===== src/rtl/alu_arbiter.sv =====
// Two-requester round-robin front end for a shared multi-cycle ALU.
// One transaction in flight at a time: grant, issue for one cycle, wait out the ALU latency, respond.
module alu_arbiter #(
  parameter int DW      = 8,
  parameter int CW      = 4,
  parameter int LAT     = 1,
  parameter int MUL_LAT = 2
) (
  input  logic              CLK,
  input  logic              RST,
  input  logic [1:0]        REQ_VALID,
  output logic [1:0]        REQ_READY,
  input  logic [2*DW-1:0]   REQ_OPA,
  input  logic [2*DW-1:0]   REQ_OPB,
  input  logic [2*CW-1:0]   REQ_CMD,
  input  logic [1:0]        REQ_MODE,
  input  logic [1:0]        REQ_CIN,
  output logic [DW-1:0]     ALU_OPA,
  output logic [DW-1:0]     ALU_OPB,
  output logic [CW-1:0]     ALU_CMD,
  output logic              ALU_MODE,
  output logic              ALU_CIN,
  output logic              ALU_CE,
  output logic [1:0]        ALU_INP_VALID,
  input  logic [2*DW-1:0]   ALU_RES,
  input  logic [5:0]        ALU_FLAGS,
  output logic [1:0]        RSP_VALID,
  output logic [2*DW-1:0]   RSP_RES,
  output logic [5:0]        RSP_FLAGS,
  output logic              BUSY
);

  localparam int MAX_LAT = (MUL_LAT > LAT) ? MUL_LAT : LAT;
  localparam int CNTW    = (MAX_LAT > 1) ? $clog2(MAX_LAT) : 1;
  localparam logic [CNTW-1:0] LAT_LOAD  = CNTW'(LAT - 1);
  localparam logic [CNTW-1:0] MUL_LOAD  = CNTW'(MUL_LAT - 1);
  localparam logic [CW-1:0]   CMD_MUL_A = CW'(9);
  localparam logic [CW-1:0]   CMD_MUL_B = CW'(10);

  typedef enum logic [1:0] {IDLE, ISSUE, WAIT, RESP} state_t;

  state_t            state;
  state_t            state_next;
  logic              ptr;
  logic              idx_q;
  logic [DW-1:0]     opa_q;
  logic [DW-1:0]     opb_q;
  logic [CW-1:0]     cmd_q;
  logic              mode_q;
  logic              cin_q;
  logic [CNTW-1:0]   cnt;
  logic [2*DW-1:0]   rsp_res_q;
  logic [5:0]        rsp_flags_q;
  logic [1:0]        grant;
  logic              handshake;
  logic              grant_idx;
  logic              is_mul;
  logic              cnt_zero;

  // Contention goes to the requester named by ptr; a lone requester always wins.
  always_comb begin
    // NOTE: default assigned first so no path leaves grant unassigned, which would infer a latch.
    grant = 2'b00;
    case (REQ_VALID)
      2'b01:   grant = 2'b01;
      2'b10:   grant = 2'b10;
      2'b11:   grant = ptr ? 2'b10 : 2'b01;
      default: grant = 2'b00;
    endcase
  end

  assign REQ_READY = (state == IDLE) ? grant : 2'b00;
  assign handshake = |(REQ_VALID & REQ_READY);
  assign grant_idx = REQ_READY[1];
  assign is_mul    = mode_q && ((cmd_q == CMD_MUL_A) || (cmd_q == CMD_MUL_B));
  assign cnt_zero  = (cnt == '0);

  always_comb begin
    state_next = state;
    case (state)
      IDLE:    if (handshake) state_next = ISSUE;
      ISSUE:   state_next = WAIT;
      WAIT:    if (cnt_zero) state_next = RESP;
      RESP:    state_next = IDLE;
      default: state_next = IDLE;
    endcase
  end

  // NOTE: sequential state uses non-blocking assignment so every flop samples pre-edge values.
  always_ff @(posedge CLK or negedge RST) begin
    if (!RST) state <= IDLE;
    else      state <= state_next;
  end

  // NOTE: datapath registers are reset too, because the ALU-facing outputs must read zero out of reset.
  always_ff @(posedge CLK or negedge RST) begin
    if (!RST) begin
      ptr         <= 1'b0;
      idx_q       <= 1'b0;
      opa_q       <= '0;
      opb_q       <= '0;
      cmd_q       <= '0;
      mode_q      <= 1'b0;
      cin_q       <= 1'b0;
      cnt         <= '0;
      rsp_res_q   <= '0;
      rsp_flags_q <= '0;
    end else begin
      if (handshake) begin
        ptr    <= ~grant_idx;
        idx_q  <= grant_idx;
        opa_q  <= grant_idx ? REQ_OPA[2*DW-1:DW] : REQ_OPA[DW-1:0];
        opb_q  <= grant_idx ? REQ_OPB[2*DW-1:DW] : REQ_OPB[DW-1:0];
        cmd_q  <= grant_idx ? REQ_CMD[2*CW-1:CW] : REQ_CMD[CW-1:0];
        mode_q <= REQ_MODE[grant_idx];
        cin_q  <= REQ_CIN[grant_idx];
      end
      // Counter holds remaining WAIT cycles minus one; zero marks the capture edge.
      if (state == ISSUE) begin
        cnt <= is_mul ? MUL_LOAD : LAT_LOAD;
      end else if ((state == WAIT) && !cnt_zero) begin
        cnt <= cnt - CNTW'(1);
      end
      if ((state == WAIT) && cnt_zero) begin
        rsp_res_q   <= ALU_RES;
        rsp_flags_q <= ALU_FLAGS;
      end
    end
  end

  assign ALU_OPA       = opa_q;
  assign ALU_OPB       = opb_q;
  assign ALU_CMD       = cmd_q;
  assign ALU_MODE      = mode_q;
  assign ALU_CIN       = cin_q;
  assign ALU_CE        = (state == ISSUE);
  assign ALU_INP_VALID = {2{ALU_CE}};
  assign RSP_VALID     = (state == RESP) ? (idx_q ? 2'b10 : 2'b01) : 2'b00;
  assign RSP_RES       = rsp_res_q;
  assign RSP_FLAGS     = rsp_flags_q;
  assign BUSY          = (state != IDLE);

endmodule


===== config.mk =====
export PLATFORM = asap7
export DESIGN_NAME = alu_arbiter
export DESIGN_NICKNAME = d
export VERILOG_FILES = /design/src/rtl/alu_arbiter.sv
export SDC_FILE = /design/constraint.sdc
export NUM_CORES = 1
export LEC_CHECK = 0
export BUFFER_PORTS_ARGS = -buffer_cell BUFx4_ASAP7_75t_R
export CAP_MARGIN = 0
export CORE_MARGIN = 0.5
export CORE_UTILIZATION = 49
export CORNER = WC
export DETAILED_ROUTE_END_ITERATION = 7
export PLACE_DENSITY_LB_ADDON = 0.12
export RECOVER_POWER = 50
export SYNTH_ARGS = -nofsm -noshare
export SYNTH_HDL_FRONTEND = slang
export SYNTH_SLANG_ARGS = --single-unit

===== constraint.sdc =====
# times in ps, capacitances in fF
create_clock -name CLK -period 450 [get_ports CLK]
set_clock_uncertainty 20 [all_clocks]
set_input_delay 112.5 -clock CLK [delete_from_list [all_inputs] [get_ports CLK]]
set_output_delay 112.5 -clock CLK [all_outputs]
set_load 2 [all_outputs]

# --- After elaboration in Yosys (flattened, before gate mapping) ---
# Index checks and enable logic that the tools add are counted.
# W data, S select, Z words.
totals:
  register_bits: 49
  input_bits: 70
  out_inout_bits: 52
  elab_cells: 53
op_classes:
  add_sub_neg: 1
  order_cmp: 1
  n_eq_ne: 10
  muxes: 18
  bitwise_logic: 3
  n_reduce_logical: 9
op_table:
  columns: ["cell", "count"]
  rows:
  - ["$mux W8", 2]
  - ["$mux W2", 6]
  - ["$eq A2 B2 Y1 const B", 4]
  - ["$eq A4 B4 Y1 const B", 2]
  - ["$pmux W2 S4", 1]
  - ["$mux W1", 7]
  - ["$pmux W2 S3", 1]
  - ["$eq A2 B1 Y1 const B", 2]
  - ["$mux W4", 1]
  - ["$ne A2 B2 Y1 const B", 2]
  - ["$reduce_bool A2 Y1", 2]
  - ["$logic_and A1 B1 Y1", 3]
  - ["$and A2 B2 Y2", 1]
  - ["$logic_not A2 Y1", 1]
  - ["$lt A1 B2 Y1 const B", 1]
  - ["$not A1 Y1", 2]
  - ["$reduce_and A2 Y1", 1]
  - ["$reduce_or A2 Y1", 1]
  - ["$logic_or A1 B1 Y1", 1]
  - ["$sub A1 B1 Y1 const B", 1]

# --- Longest topological paths before layout ---
# Gate-level depths: netlist (run 1).
depth:
  word_depth: 7
  mapped_depth: 6
  mapped_depth_nobuf: 4

# --- Least setup slack after synthesis (run 1) ---
# OpenSTA, ideal clock, no wires.
synth_path:
  kind: "register to output"
  start: "register state[1]"
  end: "output port REQ_READY[1]"
  t_arrival_ps: 293.8
  required_ps: 317.5
  path_slack_ps: 23.7
  stages_incl_launch_ff: 6
  n_path_buf: 2
  path_cell_list: "DFFASRHQNx1 > AND3x1 > BUFx6f > NAND2x2 > INVx5 > BUFx12f"
synth_via:
  elab_chain_len: 2
synth_rtl:
  columns: ["element", "line_no", "text"]
  rows:
  - ["start, declared", "42", "state_t state;"]
  - ["start signal, assigned", "92", "else state <= state_next;"]
  - ["$logic_not A2 Y1", "72", "assign REQ_READY = (state == IDLE) ? grant : 2'b00;"]
  - ["$mux W2", "72", null]
  - ["end, declared", "12", "output logic [1:0] REQ_READY,"]
# No other way between the ends.

# --- Worst setup path in the final report (run 1) ---
layout_path:
  start: "register state[0]"
  end: "output port RSP_VALID[1]"
layout_via:
  elab_chain_len: 2
layout_rtl:
  columns: ["element", "line_no", "text"]
  rows:
  - ["$eq A2 B2 Y1", "138", "assign RSP_VALID = (state == RESP) ? (idx_q ? 2'b10 : 2'b01) : 2'b00;"]
  - ["$mux W2", "138", null]
  - ["end, declared", "27", "output logic [1:0] RSP_VALID,"]
# No other way between the ends.

==> reports/metrics.yaml, run 1 <==
outcome:
  status: "complete, but fails checks"
  violations: "max-slew violations, negative setup slack"
placed_design:
  place.gp.congestion: 0.5328
  port_buffers: 121
  place_hpwl_um: 576.9
  dp.cells: 457
finish:
  antenna_cells: 0
  nNetsFinal: 477
  drive_above_1_share_pct: 43.87
  fill_cells: 393
  synthToLayoutAreaGrowth_pct: 47.71
  fin_cells: 470
synth:
  ys_seq_area_share_pct: 52.91
  ys_ff_latch: 49
  yosys_warnings: 1
  synth_top_area_cell: "DFFASRHQNx1"
  synth.most_common_cell: "INVx1"
  synthTopCellsByArea: "DFFASRHQNx1 (53%), AND4x1 (8.4%), INVx1 (8.2%)"
  synth_common_cells: "INVx1 (66), DFFASRHQNx1 (49), AND4x1 (29)"
  syn_area_per_cell_um2: 0.1507
  synth_cells: 233
  ys_async_sr_fraction_pct: 100.0
  ys.flop_type: "DFFASRHQNx1"
  synth_top_area_share_pct: 52.91
  synthDistinctLibCells: 23
  syn_area_um2: 35.11
global_routing:
  grt_use_total_pct: 10.77
  grtUsagem3_pct: 22.33
  grt_pass1_vias: 2792
  grt_max_degree: 50
  use_m2_pct: 22.33
  grt_busiest_layer: "M2"
  m4_usage_pct: 4.267
  grt_pass1_wl_mm: 1.212
  overflow: 0
die:
  die_y_um: 9.464
  ios: 122
  fp.coreArea_um2: 70.51
  start_util_pct: 49.79
  dieArea_um2: 89.57
  rows: 31
  die_x_um: 9.464
worst_setup_path:
  crit_family: "flip-flops"
  r2r-start: "state[1]$_DFFE_PN0P_"
  crit_path_max_incr_delay_ps: 127
  endpoint_kind: "primary output"
  cp_slowest_cell: "DFFASRHQNx1"
  worstPathCellList: "BUFx3 > OR3x1 > INVx1 > BUFx6f"
  cp_data_required_time_ps: 318
  reg2reg_depth: 6
  critPathLaunchType: "flip-flop"
  crit_fanout: 5
  path_buf_inv: 3
  arrival_ps: 350
  crit_type: "reg2out"
  rrSetupSlack_ps: 52
  r2r_end: "RSP_RES[11]$_DFFE_PN0P_"
power_and_ir_drop:
  p_leak_nw: 534.9
  peakVddDrop_mv: 3.152
  power_density_nw_per_um2: 11640
sta:
  setup_viol: 8
  fin_tns_setup_ps: -172.4
  finalHoldViolations: 0
  finalWorstPathRequiredPeriod_ps: 482.5
  fin_ws_ps: -32.53
  holdWs_ps: 46.05
  relSlewSlack_pct: -0.5877
  tightest_slew_ps: 321.9
  post-route-period-util_pct: 107.2
  rsz0062_at_grt: "true"
  drv_slew: 47
  max_freq_ghz: 2.072
route:
  drt-wirelength-per-cell_um: 1.643
  final_antenna_net_count: 0
  dr_total_vias: 2949
  drt-m2-wl_um: 250
  dr_wl_m4_um: 90
  wirelength_um: 772
  drc: 0
  drtPass1Iterations: 4
  viasPerCell: 6.274
  m3_length_um: 388
  first_iter_violations: 96
cts:
  clock_path_buffers: 2
  insertion_delay_ps: 85
  cts_max_level: 2
  cts.sinks: 49
  tritoncts: "done"
  cts_made_buffers: 5
  cts_hold_buf: 0
  path_clk_slew_ps: 66
  cts_root_buf: "BUFx2"
worst_hold_path:
  min_path_cells: 2
  hold-path-endpoint: "ALU_OPA[4]$_DFFE_PN0P_"
  worstHoldStart: "REQ_OPA[4]"
  hold_class: "in2reg"
run:
  drv_cap: 0
## power breakdown
group / total, mW / internal [mW] / leakage [nW] / switching [mW]
registers: 0.197 / 0.176 / 116 / 0.0215
clock network: 0.0484 / 0.0173 / 10.0 / 0.0312
logic: 0.358 / 0.190 / 408 / 0.167
total: 0.603 / 0.383 / 535 / 0.219
## worst reg2reg max path, stage delays in order (launching register included)
cell	delay, ps
DFFASRHQNx1	108
BUFx6f	38
BUFx6f	28
INVx2	15
BUFx2	73
AND4x1	62
AO21x1	29
## flip-flops by register name, indices dropped and copies added, names as in the netlist
name       flops
RSP_FLAGS      6
ALU_CMD        4
ALU_OPB        8
ALU_OPA        8
idx_q          1
ALU_CIN        1
state          2
cnt            1
RSP_RES       16
ptr            1
ALU_MODE       1
## final cells by class
cell class,instances,area [um2],area share (%)
Tie cell,49,2.143,4.133
Multi-Input combinational cell,98,11.66,22.49
Timing Repair Buffer,137,13.94,26.88
Inverter,67,3.047,5.876
Tap cell,62,1.808,3.486
Clock inverter,1,0.07290,0.1406
Sequential cell,49,18.57,35.82
Clock buffer,7,0.6124,1.181
## layer usage
| layer | up-vias | part of all wire, % |
|---|---|---|
| M1 | 1088 | - |
| M2 | 1544 | 32 |
| M3 | 243 | 50 |
| M4 | 74 | 12 |
| M5 | 0 | 5.6 |
| M6 | 0 | 0 |
| M7 | - | 0 |
## timing repair
item,4_1_cts,5_1_grt
gates resized for setup,17,4
setup buffers,5,0
pin swaps,5,3
setup endpoints to repair,8,8
## worst max-delay path by stage
stage / start / end / depth (start not counted)
after CTS: state[1]$_DFFE_PN0P_ / REQ_READY[0] / 4
after detailed placement: state[1]$_DFFE_PN0P_ / REQ_READY[0] / 3
after floorplan: state[1]$_DFFE_PN0P_ / REQ_READY[1] / 5
final: state[0]$_DFFE_PN0P_ / RSP_VALID[1] / 4
after global routing: state[1]$_DFFE_PN0P_ / RSP_VALID[1] / 5
after global placement: REQ_VALID[1] / REQ_READY[1] / 5
## cells by family (layout without fill, tap and decap cells)
group,after synthesis,in the layout,share of synthesized area [%]
AOI/OAI and AO/OA,50,50,19.02
xor gates and xnor gates,2,2,0.9136
buffers and inverters,85,212,13.95
DFF,49,49,52.91
other,1,49,0.1246
and+or+nand+nor,46,46,13.08
## layout by cell type (no fill, tap or decap), types with 2 or more instances in the layout
cell         Yosys  routed
AO21x1          23      23
AND4x1          29      29
BUFx4            0     113
AO222x2         15      15
BUFx2           13      19
OAI21x1          2       2
AND2x4           1       2
BUFx3            0       2
DFFASRHQNx1     49      49
NAND2x1          2       2
INVx2            0       2
TIEHIx1          1      49
INVx3            0       2
OR3x1            2       2
INVx1           66      63
OA211x2          2       2
AND2x2           8       7
BUFx6f           3       8
AOI221x1         7       7
## metrics by stage
stage	utilization, %	area [um2]	total power [mW]	setup slack [ps]
after CTS	73.55	51.86	0.6029	-30.21
after global routing	73.55	51.86	0.6231	-45.60
after global placement	71.30	50.27	0.5356	45.39
after detailed placement	71.30	50.27	0.5396	43.55
final	73.55	51.86	0.6034	-32.53
after floorplan	-	37.21	0.4255	23.72
No activity file was read; power rests on OpenSTA's default activity.
==> run 2, diff against run 1 <==
--- a/config.mk
+++ b/config.mk
@@ -8,7 +8,7 @@
 export BUFFER_PORTS_ARGS = -buffer_cell BUFx4_ASAP7_75t_R
 export CAP_MARGIN = 0
 export CORE_MARGIN = 0.5
-export CORE_UTILIZATION = 49
+export CORE_UTILIZATION = 44
 export CORNER = WC
 export DETAILED_ROUTE_END_ITERATION = 7
 export PLACE_DENSITY_LB_ADDON = 0.12
==> constraint.sdc (replaced) <==
# times in ps, capacitances in fF
create_clock -name CLK -period 430 [get_ports CLK]
set_clock_uncertainty 20 [all_clocks]
set_input_delay 107.5 -clock CLK [delete_from_list [all_inputs] [get_ports CLK]]
set_output_delay 107.5 -clock CLK [all_outputs]
set_load 2 [all_outputs]
==> run 2 against run 1 <==
  * The flow still finishes with violations (max-slew violations, negative setup slack)
  * Via count decreased by 1.9%
  * Routed wire length decreased by 0.78%
  * Power increased by 6.9%
  * Critical endpoint is now REQ_READY[0]
  * Largest cell class unchanged
  * Largest power group unchanged
==> reports/metrics.yaml, run 2 (synthesis gave the netlist of run 1 again) <==
outcome:
  status: "complete, but fails checks"
  violations: "max-slew violations, negative setup slack"
sta:
  rsz0062_at_grt: "true"
  finalHoldViolations: 0
  relSlewSlack_pct: -2.128
  setup_viol: 8
  max_freq_ghz: 2.076
  tightest_slew_ps: 326.8
  drv_slew: 50
  finalWorstPathRequiredPeriod_ps: 481.7
  fin_ws_ps: -51.73
  post-route-period-util_pct: 112.0
cts:
  insertion_delay_ps: 83
  cts_max_level: 2
  path_clk_slew_ps: 66
  cts_made_buffers: 5
  clock_path_buffers: 2
  cts.sinks: 49
  tritoncts: "done"
  cts_root_buf: "BUFx2"
  cts_hold_buf: 0
worst_hold_path:
  hold_class: "in2reg"
  hold-path-endpoint: "ALU_OPA[0]$_DFFE_PN0P_"
  worstHoldStart: "REQ_OPA[0]"
  min_path_cells: 2
global_routing:
  grt_use_total_pct: 9.917
  grt_pass1_wl_mm: 1.266
  grt_max_degree: 50
  grt_pass1_vias: 2897
  overflow: 0
placed_design:
  placed_area_um2: 50.59
  port_buffers: 121
  place.gp.congestion: 0.5492
  place_hpwl_um: 578.5
  dp.cells: 461
  post-place-ws_ps: 20.85
die:
  die_y_um: 9.932
  rows: 32
  ios: 122
  die_x_um: 9.932
  dieArea_um2: 98.64
  fp.coreArea_um2: 76.52
  start_util_pct: 45.88
worst_setup_path:
  r2r-start: "state[0]$_DFFE_PN0P_"
  endpoint_kind: "primary output"
  cp_data_required_time_ps: 303
  crit_fanout: 3
  arrival_ps: 354
  reg2reg_depth: 8
  crit_type: "reg2out"
  rrSetupSlack_ps: 19
  r2r_end: "ALU_OPA[1]$_DFFE_PN0P_"
  critPathLaunchType: "flip-flop"
finish:
  fin_cells: 477
  largest_register_ffs: 16
  synthToLayoutAreaGrowth_pct: 49.75
  fin_util_pct: 68.71
  nNetsFinal: 482
  finalInstanceArea_um2: 52.58
  antenna_cells: 0
  final_cell_mix: "BUFx4 (113), INVx1 (63), DFFASRHQNx1 (49), TIEHIx1 (49), AND4x1 (29)"
  final_common_cell: "BUFx4"
  drive_above_1_share_pct: 44.55
route:
  final_antenna_net_count: 0
  dr_wl_m4_um: 88
  first_iter_violations: 53
  dr_total_vias: 2894
  wirelength_um: 766
  drt-m2-wl_um: 267
  drtPass1Iterations: 2
  drt-wirelength-per-cell_um: 1.606
  m3_length_um: 377
  drc: 0
  viasPerCell: 6.067
power_and_ir_drop:
  p_leak_nw: 547.4
  peakVddDrop_mv: 3.813
  power_density_nw_per_um2: 12270
run:
  drv_cap: 0
==> run 2: metrics by stage <==
step                      hold slack [ps]  total power, mW  setup TNS, ps
after floorplan                     59.25           0.4453              0
after global placement              73.68           0.5651              0
after detailed placement            76.25           0.5682              0
after CTS                           27.57           0.6415         -405.2
after global routing                36.47           0.6694         -412.8
final                               45.90           0.6451         -293.9
==> run 2: metal layers <==
layer	part of all wire, %	track usage [%]
M6	0	0
M7	0	0
M4	11	3.851
M5	4.3	2.970
M3	49	19.46
M2	35	22.51
==> run 2: how the worst max path moves through the flow <==
stage / to / slack, ps / from / cells after the start
after floorplan: REQ_READY[1] / 9 / state[1]$_DFFE_PN0P_ / 5
after global placement: RSP_VALID[0] / 23 / state[0]$_DFFE_PN0P_ / 4
after detailed placement: RSP_VALID[0] / 21 / state[0]$_DFFE_PN0P_ / 4
after CTS: REQ_READY[0] / -56 / state[0]$_DFFE_PN0P_ / 4
after global routing: REQ_READY[0] / -65 / state[0]$_DFFE_PN0P_ / 4
final: REQ_READY[0] / -52 / state[0]$_DFFE_PN0P_ / 4
==> run 2: area by class of cell <==
| type | instances | area [um2] |
|---|---|---|
| Inverter | 67 | 3.076 |
| Tap cell | 64 | 1.866 |
| Tie cell | 49 | 2.143 |
| Multi-Input combinational cell | 98 | 11.66 |
| Sequential cell | 49 | 18.57 |
| Fill cell | 427 | 23.94 |
| Clock buffer | 8 | 0.8456 |
| Timing Repair Buffer | 142 | 14.41 |
==> run 2: what timing repair did <==
item                       4_1_cts  5_1_grt
setup endpoints to repair        8       23
cloned                           0        0
gates resized for setup         23        5
setup buffers                    5        4
hold endpoints to repair         0        0
pin swaps                        3        3
==> run 2: report_power, final <==
| part | total, mW | internal [mW] | switching (mW) |
|---|---|---|---|
| clock | 0.0579 | 0.0264 | 0.0314 |
| combinational | 0.381 | 0.206 | 0.174 |
| sequential | 0.206 | 0.184 | 0.0221 |
| total | 0.645 | 0.417 | 0.228 |
==> run 2: critical path: stages, from the launching register on <==
cell         delay [ps]
DFFASRHQNx1         112
BUFx3                41
AND2x4               30
OA211x2              58
BUFx6f               31
==> run 3, diff against run 2 <==
--- a/config.mk
+++ b/config.mk
@@ -12,7 +12,8 @@
 export CORNER = WC
 export DETAILED_ROUTE_END_ITERATION = 7
 export PLACE_DENSITY_LB_ADDON = 0.12
-export RECOVER_POWER = 50
+export RECOVER_POWER = 25
 export SYNTH_ARGS = -nofsm -noshare
 export SYNTH_HDL_FRONTEND = slang
 export SYNTH_SLANG_ARGS = --single-unit
+export TNS_END_PERCENT = 1
==> run 3 against run 2 <==
  * The run still ends with max-slew violations, negative setup slack unresolved
  * Count of clock-buffer cells in the layout is the same
  * Via count down 0.59%
  * Sequential share of layout area increased by 0.40 points
  * Combinational power is 3% lower
  * Die area stayed put
  * Clock power hardly changed
  * Sequential cell count unchanged
  * Non-clock buffer count down 5
  * Sequential power hardly changed
  * First-iteration DRC count is 11% higher
==> reports/metrics.yaml, run 3 (synthesis gave the netlist of run 1 again) <==
outcome:
  status: "complete, but fails checks"
  violations: "max-slew violations, negative setup slack"
placed_design:
  port_buffers: 121
  place_hpwl_um: 578.5
  post-place-ws_ps: 20.85
  place.gp.congestion: 0.5492
cts:
  cts_made_buffers: 5
  clock_path_buffers: 2
  path_clk_slew_ps: 66
  cts_root_buf: "BUFx2"
  cts_max_level: 2
  tritoncts: "done"
  cts.sinks: 49
  insertion_delay_ps: 83
route:
  drt-wirelength-per-cell_um: 1.606
  dr_total_vias: 2877
  drtPass1Iterations: 4
  first_iter_violations: 59
  wirelength_um: 758
  final_antenna_net_count: 0
  drc: 0
  viasPerCell: 6.095
finish:
  fin_util_pct: 67.95
  drive_above_1_share_pct: 43.87
  antenna_cells: 0
  multi_input_area_um2: 11.66
  final_common_cell: "BUFx4"
  final_cell_mix: "BUFx4 (115), INVx1 (63), DFFASRHQNx1 (49), TIEHIx1 (49), AND4x1 (29)"
  nNetsFinal: 477
  synthToLayoutAreaGrowth_pct: 48.09
  largest_register_ffs: 16
  regArea_um2: 18.57
  fill_cells: 434
sta:
  tightest_slew_ps: 326.3
  drv_slew: 50
  rsz0062_at_grt: "true"
  max_freq_ghz: 2.080
  relSlewSlack_pct: -1.971
  finalWorstPathRequiredPeriod_ps: 480.7
  fin_tns_setup_ps: -293.8
  finalHoldViolations: 0
  setup_viol: 8
  post-route-period-util_pct: 111.8
  fin_ws_ps: -50.68
  holdWs_ps: 45.70
worst_setup_path:
  r2r_end: "ALU_OPA[2]$_DFFE_PN0P_"
  rrSetupSlack_ps: 31
  worstSetupStartpoint: "state[0]$_DFFE_PN0P_"
  r2r-start: "state[0]$_DFFE_PN0P_"
  crit_type: "reg2out"
  critPathLaunchType: "flip-flop"
  reg2reg_depth: 5
  cp_data_required_time_ps: 303
  endpoint_kind: "primary output"
  cp-endpoint: "REQ_READY[0]"
  crit_fanout: 3
  arrival_ps: 353
die:
  die_y_um: 9.932
  rows: 32
  die_x_um: 9.932
  start_util_pct: 45.88
  ios: 122
  fp.coreArea_um2: 76.52
  dieArea_um2: 98.64
global_routing:
  grt_use_total_pct: 9.903
  grt_pass1_vias: 2875
  grt_max_degree: 50
  overflow: 0
  grt_pass1_wl_mm: 1.264
worst_hold_path:
  hold_class: "in2reg"
power_and_ir_drop:
  peakVddDrop_mv: 3.672
  p_leak_nw: 534.4
  power_density_nw_per_um2: 12180
run:
  drv_cap: 0
-- run 3: layout make-up --
cell class,instances,area share [%]
flip-flops and latches,49,35.73
repair buffers,137,26.61
multi-input cells,98,22.43
inverters,67,5.889
tie cells,49,4.122
well taps,64,3.589
clock buffers,8,1.626
-- run 3: worst max-delay path, cell delays in order, from the launching register on --
cell	delay (ps)
DFFASRHQNx1	111
BUFx3	41
AND2x4	30
OA211x2	58
BUFx6f	31
-- run 3: how the worst min path moves through the flow --
stage	cells after the start	to	from
global placement	1	idx_q$_DFFE_PN0P_	idx_q$_DFFE_PN0P_
CTS	1	ALU_OPA[6]$_DFFE_PN0P_	RST
floorplan	0	ALU_CIN$_DFFE_PN0P_	RST
finish	2	ALU_OPA[0]$_DFFE_PN0P_	REQ_OPA[0]
global route	2	ALU_OPA[0]$_DFFE_PN0P_	REQ_OPA[0]
detailed placement	1	idx_q$_DFFE_PN0P_	idx_q$_DFFE_PN0P_
-- run 3: layer usage --
metal	GRT usage (%)	up-vias	routed length [um]
M5	2.970	0	33
M3	19.37	225	370
M2	22.55	1502	266
M7	0	-	0
M4	3.851	62	87
M6	0	0	0
M1	-	1088	-
-- run 3: stage by stage --
stage                     area [um2]  instances  power, mW
after floorplan                37.21        281     0.4453
after global placement         50.59        461     0.5651
after detailed placement       50.59        461     0.5682
after CTS                      52.02        472     0.6356
after global routing           51.99        472     0.6576
final                          51.99        472     0.6331
-- run 3: repair_timing --
action / in CTS / in global routing
endpoints found under the setup margin: 8 / 8
endpoints found under the hold margin: 0 / 0
setup buffers: 3 / 0
hold buffers: 0 / 0
pin swaps: 3 / 2
gates resized for setup: 17 / 0
-- run 3: power by group --
group / internal (mW) / switching [mW] / total [mW]
sequential: 0.184 / 0.0221 / 0.206
clock: 0.0264 / 0.0313 / 0.0577
combinational: 0.198 / 0.171 / 0.369
total: 0.408 / 0.224 / 0.633
